===== config.mk =====
export PLATFORM = ihp-sg13g2
export DESIGN_NAME = dram_arbiter
export DESIGN_NICKNAME = d
export VERILOG_FILES = /design/src/rtl/mem_arb_pkg.sv /design/src/rtl/rr_grant2.sv /design/src/rtl/dram_arbiter.sv
export SDC_FILE = /design/constraint.sdc
export NUM_CORES = 1
export LEC_CHECK = 0
export BUFFER_PORTS_ARGS = -buffer_cell sg13g2_buf_2
export CAP_MARGIN = 10
export CORE_ASPECT_RATIO = 0.7
export CORE_UTILIZATION = 48
export DETAILED_ROUTE_END_ITERATION = 10
export PLACE_DENSITY = 0.85
export SLEW_MARGIN = 20
export SYNTH_ARGS = -nofsm -noshare
export SYNTH_HDL_FRONTEND = slang
export SYNTH_HIERARCHICAL = 1
export SYNTH_SLANG_ARGS = --single-unit

===== constraint.sdc =====
create_clock -name CLK -period 1.02 [get_ports CLK]
set_input_delay 0.153 -clock CLK [delete_from_list [all_inputs] [get_ports CLK]]
set_output_delay 0.153 -clock CLK [all_outputs]
set_load 0.05 [all_outputs]

===== src/rtl/mem_arb_pkg.sv =====
// Shared types and constants for the L1-to-DRAM FIFO arbiter and its wrappers.
package mem_arb_pkg;

    typedef enum logic [1:0] {
        IDLE     = 2'd0,
        ISSUE    = 2'd1,
        WAIT_RSP = 2'd2,
        DONE     = 2'd3
    } arb_state_t;

    localparam logic CMD_WRITE = 1'b0;
    localparam logic CMD_READ  = 1'b1;

    localparam int L2_ADDR_W = 27;
    localparam int L2_DATA_W = 128;

    // Request/response bundles used by the L1 cache wrappers.
    typedef struct packed {
        logic [L2_ADDR_W-1:0] addr;
        logic [L2_DATA_W-1:0] data;
        logic                 rw;
        logic                 valid;
    } L2_req_type;

    typedef struct packed {
        logic [L2_DATA_W-1:0] data;
        logic                 ready;
    } mem_data_type;

endpackage


===== src/rtl/rr_grant2.sv =====
// Two-way grant between ic and dc: round-robin with a prio flop, or fixed dc-first.
module rr_grant2 #(
    parameter int FIXED_PRIO = 0
) (
    input  logic clk,
    input  logic rst,
    input  logic req_ic,
    input  logic req_dc,
    input  logic en,
    output logic gnt_dc
);

    logic prio;

    always_comb begin
        gnt_dc = 1'b0;
        if (FIXED_PRIO != 0) begin
            gnt_dc = req_dc;
        end else begin
            gnt_dc = req_dc & (~req_ic | prio);
        end
    end

    // prio only moves on a contested grant, and then points at the loser.
    always_ff @(posedge clk) begin
        if (rst) begin
            prio <= 1'b0;
        end else if (en && req_ic && req_dc && (FIXED_PRIO == 0)) begin
            prio <= ~gnt_dc;
        end
    end

endmodule


===== src/rtl/dram_arbiter.sv =====
// Shares one DRAM FIFO port between the ic and dc L1 caches, one transaction at a time,
// routing each response to the issuing side and flagging timeouts and stray responses.
module dram_arbiter
    import mem_arb_pkg::*;
#(
    parameter int ADDR_W      = 27,
    parameter int DATA_W      = 128,
    parameter int TIMEOUT_CYC = 4096,
    parameter int FIXED_PRIO  = 0
) (
    input  logic              CLK,
    input  logic              RST,
    input  logic [ADDR_W-1:0] ic_req_addr,
    input  logic [DATA_W-1:0] ic_req_data,
    input  logic              ic_req_rw,
    input  logic              ic_req_valid,
    output logic [DATA_W-1:0] ic_rsp_data,
    output logic              ic_rsp_ready,
    input  logic [ADDR_W-1:0] dc_req_addr,
    input  logic [DATA_W-1:0] dc_req_data,
    input  logic              dc_req_rw,
    input  logic              dc_req_valid,
    output logic [DATA_W-1:0] dc_rsp_data,
    output logic              dc_rsp_ready,
    output logic              mem_req_cmd,
    output logic [ADDR_W-1:0] mem_req_addr,
    output logic [DATA_W-1:0] mem_req_data,
    output logic              mem_req_en,
    input  logic              mem_req_rdy,
    input  logic [DATA_W-1:0] mem_rsp_data,
    input  logic              mem_rsp_en,
    output logic              mem_rsp_rdy,
    output logic              busy,
    output logic              owner,
    output logic              timeout_err,
    output logic              stray_err
);

    localparam int CNT_W = $clog2(TIMEOUT_CYC) + 1;

    arb_state_t       state;
    logic [CNT_W-1:0] cnt;
    logic             gnt_dc;
    logic             any_req;
    logic             timeout_hit;

    rr_grant2 #(
        .FIXED_PRIO(FIXED_PRIO)
    ) u_grant (
        .clk    (CLK),
        .rst    (RST),
        .req_ic (ic_req_valid),
        .req_dc (dc_req_valid),
        .en     (state == IDLE),
        .gnt_dc (gnt_dc)
    );

    assign any_req      = ic_req_valid | dc_req_valid;
    assign timeout_hit  = (cnt == CNT_W'(TIMEOUT_CYC - 1));
    assign mem_rsp_rdy  = 1'b1;
    assign busy         = (state != IDLE);
    assign ic_rsp_ready = (state == DONE) && !owner;
    assign dc_rsp_ready = (state == DONE) && owner;

    always_ff @(posedge CLK) begin
        if (RST) begin
            state        <= IDLE;
            owner        <= 1'b0;
            cnt          <= '0;
            mem_req_en   <= 1'b0;
            mem_req_cmd  <= 1'b0;
            mem_req_addr <= '0;
            mem_req_data <= '0;
            ic_rsp_data  <= '0;
            dc_rsp_data  <= '0;
            timeout_err  <= 1'b0;
            stray_err    <= 1'b0;
        end else begin
            // Responses outside WAIT_RSP are dropped; only the flag records them.
            if (mem_rsp_en && (state != WAIT_RSP)) begin
                stray_err <= 1'b1;
            end

            case (state)
                IDLE: begin
                    if (any_req) begin
                        owner        <= gnt_dc;
                        mem_req_addr <= gnt_dc ? dc_req_addr : ic_req_addr;
                        mem_req_data <= gnt_dc ? dc_req_data : ic_req_data;
                        mem_req_cmd  <= gnt_dc ? ~dc_req_rw : ~ic_req_rw;
                        mem_req_en   <= 1'b1;
                        state        <= ISSUE;
                    end
                end
                ISSUE: begin
                    if (mem_req_rdy) begin
                        mem_req_en <= 1'b0;
                        cnt        <= '0;
                        state      <= WAIT_RSP;
                    end
                end
                WAIT_RSP: begin
                    cnt <= cnt + CNT_W'(1);
                    // A response on the timeout cycle still wins.
                    if (mem_rsp_en) begin
                        if (owner) begin
                            dc_rsp_data <= mem_rsp_data;
                        end else begin
                            ic_rsp_data <= mem_rsp_data;
                        end
                        state <= DONE;
                    end else if (timeout_hit) begin
                        timeout_err <= 1'b1;
                        if (owner) begin
                            dc_rsp_data <= '0;
                        end else begin
                            ic_rsp_data <= '0;
                        end
                        state <= DONE;
                    end
                end
                DONE: begin
                    state <= IDLE;
                end
                default: begin
                    state <= IDLE;
                end
            endcase
        end
    end

endmodule

==> results of run 1 <==
## registers in the layout (all words and copies together) (netlist names)
register      cells
stray_err         1
dc_rsp_data     128
cnt              13
ic_rsp_data     128
mem_req_cmd       1
owner             1
mem_req_en        1
state             2
mem_req_data    128
mem_req_addr     27
u_grant/prio      1
timeout_err       1
## layer usage
layer | share of wire [%] | GRT usage (%)
Metal2 | 48 | 41.53
Metal4 | 13 | 3.601
Metal3 | 39 | 24.82
Metal5 | 0.26 | 0.04558
## logic make-up (layout without fill, tap and decap cells)
| family | count (synthesis) | count (layout) | synth area share, % |
|---|---|---|---|
| other | 2 | 433 | 0.03170 |
| XOR/XNOR | 3 | 3 | 0.09509 |
| buffers and inverters | 595 | 1916 | 11.80 |
| AND/OR/NAND/NOR | 1565 | 1565 | 29.87 |
| flip-flops | 432 | 432 | 46.22 |
| AO/OA/AOI/OAI | 289 | 289 | 5.769 |
| multiplexers | 157 | 157 | 6.221 |
## what timing repair did
action	in CTS	in global routing
resized for setup	201	417
hold buffers	0	1
setup buffers	38	45
endpoints found under the setup margin	428	430
hold endpoints to repair	0	1
pin swaps	80	296
## through the flow
| step | instances | setup TNS [ps] | setup WS [ps] | power [mW] |
|---|---|---|---|---|
| 6_report | 4795 | -74610 | -278.0 | 49.38 |
| 5_1_grt | 4795 | -96780 | -337.1 | 50.28 |
| 4_1_cts | 4764 | -57680 | -204.3 | 47.36 |
| 3_5_place_dp | 4662 | -83380 | -430.3 | 32.35 |
| 3_3_place_gp | 4653 | -70370 | -302.6 | 32.13 |
| 2_1_floorplan | 3474 | -22490 | -93.42 | 29.35 |
## synth_stat cells, drive strengths merged
library cell	count	area, um^2
a22oi	3	32.55
nor4	3	32.66
mux2	157	2849
xnor2	2	29.03
a221oi	2	29.03
tiehi	2	14.52
and2	5	45.36
nand4	5	54.43
a21oi	18	163.3
nor2	319	2315
nand3	776	7040
and4	1	14.52
dfrbpq	432	21160
a21o	1	12.70
nand2	12	90.72
nor2b	3	27.22
or2	3	27.22
and3	5	63.50
nand3b	5	63.50
o21ai	265	2404
nand2b	6	54.43
nor3	419	3808
or4	1	14.52
inv	267	1453
xor2	1	14.52
or3	2	25.40
buf	328	3950
## where the power goes
| group | switching, mW | internal, mW | total (mW) |
|---|---|---|---|
| clock | 5.51 | 9.27 | 14.8 |
| combinational | 5.65 | 4.17 | 9.82 |
| sequential | 0.518 | 24.3 | 24.8 |
## worst max-delay path, cell delays in order (launching register included)
cell and delay (ps):
dfrbpq_2 200, buf_8 80, or2_1 110, buf_2 110, inv_4 20, nand2b_1 50
buf_8 130, buf_16 120, buf_16 90, nor2_2 40, nor3_2 170
## final cells by class
class	count	area [um^2]
Sequential cell	432	21170
Tie cell	433	3143
Multi-Input combinational cell	2014	20760
Inverter	267	1473
Timing Repair Buffer	1584	21110
Fill cell	3486	22760
Clock buffer	65	2948
## how the worst max path moves through the flow
stage               startpoint  cells past startpoint           endpoint
floorplan               cnt[0]                      9     dc_rsp_data[0]
global placement       cnt[12]                      7   ic_rsp_data[124]
detailed placement    state[1]                     11   mem_req_data[94]
CTS                   state[1]                     10  mem_req_data[112]
global route          state[1]                     10   mem_req_data[37]
finish                state[1]                     10   mem_req_data[37]
==> results.py, run 1 <==
metrics = {
    "power": {
        "leakage_nw": 2198,
        "powerDensity_nw_per_um2": 699.4,
        "ir_drop_mv": 30.61,
    },
    "logic_synthesis": {
        "synth_area_um2": 45790,
        "ys_seq_area_share_pct": 46.22,
        "synth_area_per_cell_um2": 15.05,
        "yosys_register_bits": 432,
        "syn_inst": 3043,
        "ys_warn_count": 4,
        "synth_cell_types": 33,
    },
    "routing": {
        "wl_per_cell_um": 36.53,
        "drt_iter0_drc": 3450,
        "drt-total-wl_um": 175200,
        "wl_metal2_um": 83810,
        "antenna_left": 0,
        "first_pass_iters": 5,
        "drc": 0,
        "vias": 30990,
        "wl_metal3_um": 68970,
        "route.metal4.wl_um": 21930,
        "avgViaCountPerCell": 6.464,
    },
    "critical_path": {
        "endpoint_kind": "flip-flop",
        "critPathMaxFanout": 8,
        "r2r_start": "state[1]",
        "required_ps": 1150,
        "reg2reg_to": "mem_req_data[37]",
        "path_class": "flip-flop to flip-flop",
        "arrival_ps": 1430,
        "crit_path_start_kind": "flip-flop",
        "rrSetupSlack_ps": -280,
        "r2r_cells": 10,
    },
    "sta": {
        "slew_headroom_pct": 88.83,
        "finalHoldWorstSlack_ps": 59.93,
        "skew_ps": 7.903,
        "final-max-slew-violation-count": 0,
        "drv_fanout": 0,
        "setup_slack_ps": -278.0,
        "min_period_ps": 1298,
        "hold_violations": 0,
        "grt_setup_unrepaired": "true",
        "setup_viol": 428,
        "worstMarginPinSlew_ps": 280.1,
        "max_freq_mhz": 770.4,
        "fin_crit_sh_pct": 127.3,
    },
    "place": {
        "placed_area_um2": 61610,
        "hpwl_um": 120200,
        "place.gp.congestion": 0.6371,
        "numPortBuffers": 864,
    },
    "global_route": {
        "grt_max_degree": 9,
        "overflow": 0,
        "grt_pass1_wl_um": 232100,
        "grt_pass1_vias": 28750,
        "antenna_found_initial": 0,
        "grt_use_total_pct": 16.95,
    },
    "cts": {
        "tritoncts": "done",
        "htree_num_levels": 3,
        "cts_buffer_depth": 3,
        "root_buffer": "buf_16",
        "numCtsBuffers": 63,
        "cts.clk_slew.worst_paths_ps": 30,
        "clkLatencyLatePin_ps": 300,
        "cts.sinks": 432,
    },
    "cells_and_area": {
        "final_net_count": 5241,
        "final_cell_area_um2": 70610,
        "drive_above_1_share_pct": 36.00,
        "final_cell_mix": "970 x buf_2, 776 x nand3_1, 433 x tiehi, 427 x dfrbpq_1, 297 x nor3_1",
        "post-route-util_pct": 75.63,
        "final_common_cell": "buf_2",
        "diodes": 0,
        "syn_to_final_growth_pct": 54.19,
    },
    "floorplan": {
        "num_tap_cells": 0,
        "die_w_um": 404.2,
        "dieHeight_um": 293.4,
        "coreArea_um2": 93360,
        "rows": 67,
        "io_pins": 866,
        "start_util_pct": 49.05,
        "dieArea_um2": 118600,
    },
    "run_status": {
        "failed_checks": "negative setup slack",
        "status": "finished, violations left",
    },
    "worst_hold_path": {
        "min_to": "dc_rsp_data[68]",
        "hold_class": "input pin to flip-flop",
        "min-delay-start": "mem_rsp_data[68]",
        "min_path_cells": 3,
    },
    "job": {
        "maxCapViolations": 0,
    },
}
Note: power is estimated with default switching activity, not from simulation.
==> run 2: changes to the inputs <==
PLACE_DENSITY = 0.79   (was 0.85)
==> results.py, run 2 (synthesis results as in run 1) <==
metrics = {
    "run_status": {
        "status": "finished, violations left",
        "failed_checks": "negative setup slack",
    },
    "sta": {
        "grt_setup_unrepaired": "true",
        "finalHoldWorstSlack_ps": 54.94,
        "setup_viol": 426,
        "final-max-slew-violation-count": 0,
        "slew_headroom_pct": 87.79,
        "worstMarginPinSlew_ps": 306.1,
        "skew_ps": 11.05,
        "min_period_ps": 1261,
        "setup_slack_ps": -241.3,
        "hold_violations": 0,
        "max_freq_mhz": 792.9,
        "drv_fanout": 0,
        "fin_crit_sh_pct": 123.7,
    },
    "worst_hold_path": {
        "hold_class": "input pin to flip-flop",
    },
    "job": {
        "maxCapViolations": 0,
    },
    "floorplan": {
        "coreArea_um2": 93360,
        "die_w_um": 404.2,
        "num_tap_cells": 0,
        "start_util_pct": 49.05,
        "dieHeight_um": 293.4,
        "io_pins": 866,
        "rows": 67,
        "dieArea_um2": 118600,
    },
    "power": {
        "ir_drop_mv": 13.36,
        "powerDensity_nw_per_um2": 705.7,
        "total_power_mw": 48.97,
        "leakage_nw": 2192,
    },
    "cells_and_area": {
        "syn_to_final_growth_pct": 51.56,
        "top_regs": "dc_rsp_data: 128 flops, ic_rsp_data: 128 flops, mem_req_data: 128 flops",
        "final_net_count": 5228,
        "final_cell_mix": "964 x buf_2, 776 x nand3_1, 433 x tiehi, 429 x dfrbpq_1, 307 x nor3_1",
        "final_common_cell": "buf_2",
        "diodes": 0,
        "fillCellCount": 3792,
        "drive_above_1_share_pct": 35.36,
    },
    "cts": {
        "cts.sinks": 432,
        "root_buffer": "buf_16",
        "numCtsBuffers": 63,
        "cts.clk_slew.worst_paths_ps": 30,
        "cts_buffer_depth": 3,
        "tritoncts": "done",
        "htree_num_levels": 3,
        "clkLatencyLatePin_ps": 300,
    },
    "global_route": {
        "antenna_found_initial": 1,
        "grt_use_total_pct": 16.34,
        "grt_pass1_wl_um": 223500,
        "grt_max_degree": 9,
        "grt_pass1_vias": 28130,
        "overflow": 0,
    },
    "routing": {
        "drc": 0,
        "vias": 30300,
        "drt_iter0_drc": 2946,
        "drt-total-wl_um": 166800,
        "avgViaCountPerCell": 6.335,
        "wl_per_cell_um": 34.89,
        "antenna_left": 0,
        "first_pass_iters": 7,
    },
    "critical_path": {
        "arrival_ps": 1430,
        "endpoint_kind": "flip-flop",
        "required_ps": 1190,
        "crit_path_start_kind": "flip-flop",
        "critPathMaxFanout": 8,
        "path_class": "flip-flop to flip-flop",
        "rrSetupSlack_ps": -240,
    },
    "place": {
        "place.gp.congestion": 0.6808,
        "numPortBuffers": 864,
        "hpwl_um": 122600,
    },
}
==> run 2: worst paths after layout <==
| kind | depth (start not counted) | end | start |
|---|---|---|---|
| setup / recovery | 9 | mem_req_addr[6] | u_grant/prio |
| hold / removal | 3 | dc_rsp_data[32] | mem_rsp_data[32] |
| setup reg to reg | 9 | mem_req_addr[6] | u_grant/prio |
| hold reg to reg | 2 | timeout_err | timeout_err |
==> run 2: critical path: stages (launching register included) <==
cell	delay [ps]
dfrbpq_1	200
nand2b_1	90
and2_2	120
buf_8	110
buf_16	90
buf_16	80
buf_16	70
mux2_1	190
nor2_1	110
nor3_1	70
==> run 2: timing repair <==
item / CTS / global route
resized for setup: 244 / 302
setup buffers: 46 / 39
pin swaps: 81 / 228
hold endpoints to repair: 1 / 0
hold buffers: 1 / 0
endpoints found under the setup margin: 424 / 429
==> run 2: cell type report <==
cell class	count	area, um^2	share of cell area [%]
timing repair buffer	1571	19890	28.66
clock buffer	65	2948	4.248
multi-input combinational	2014	20790	29.95
inverter	267	1462	2.107
sequential	432	21170	30.50
tie	433	3143	4.528
==> run 2: stage by stage <==
stage	util [%]	worst slack [ps]	area (um^2)	setup TNS, ps	cells
after floorplan	-	-93.42	50260	-22490	3474
after global placement	65.37	-149.3	61030	-36650	4637
after detailed placement	65.44	-384.8	61090	-61580	4646
after CTS	71.33	-183.8	66590	-45240	4757
after global routing	74.34	-306.4	69400	-95570	4782
final	74.34	-241.3	69400	-63800	4782
==> run 2: routing by layer <==
metal,global-route usage (%),part of all wire (%),wire length (um)
Metal2,39.90,48,79840
Metal3,25.49,42,69550
Metal4,1.588,10,16850
Metal5,0.06553,0.36,608
==> run 2: report_power, final <==
part / internal (mW) / switching (mW)
logic: 4.09 / 5.54
clock network: 9.26 / 5.31
registers: 24.3 / 0.498
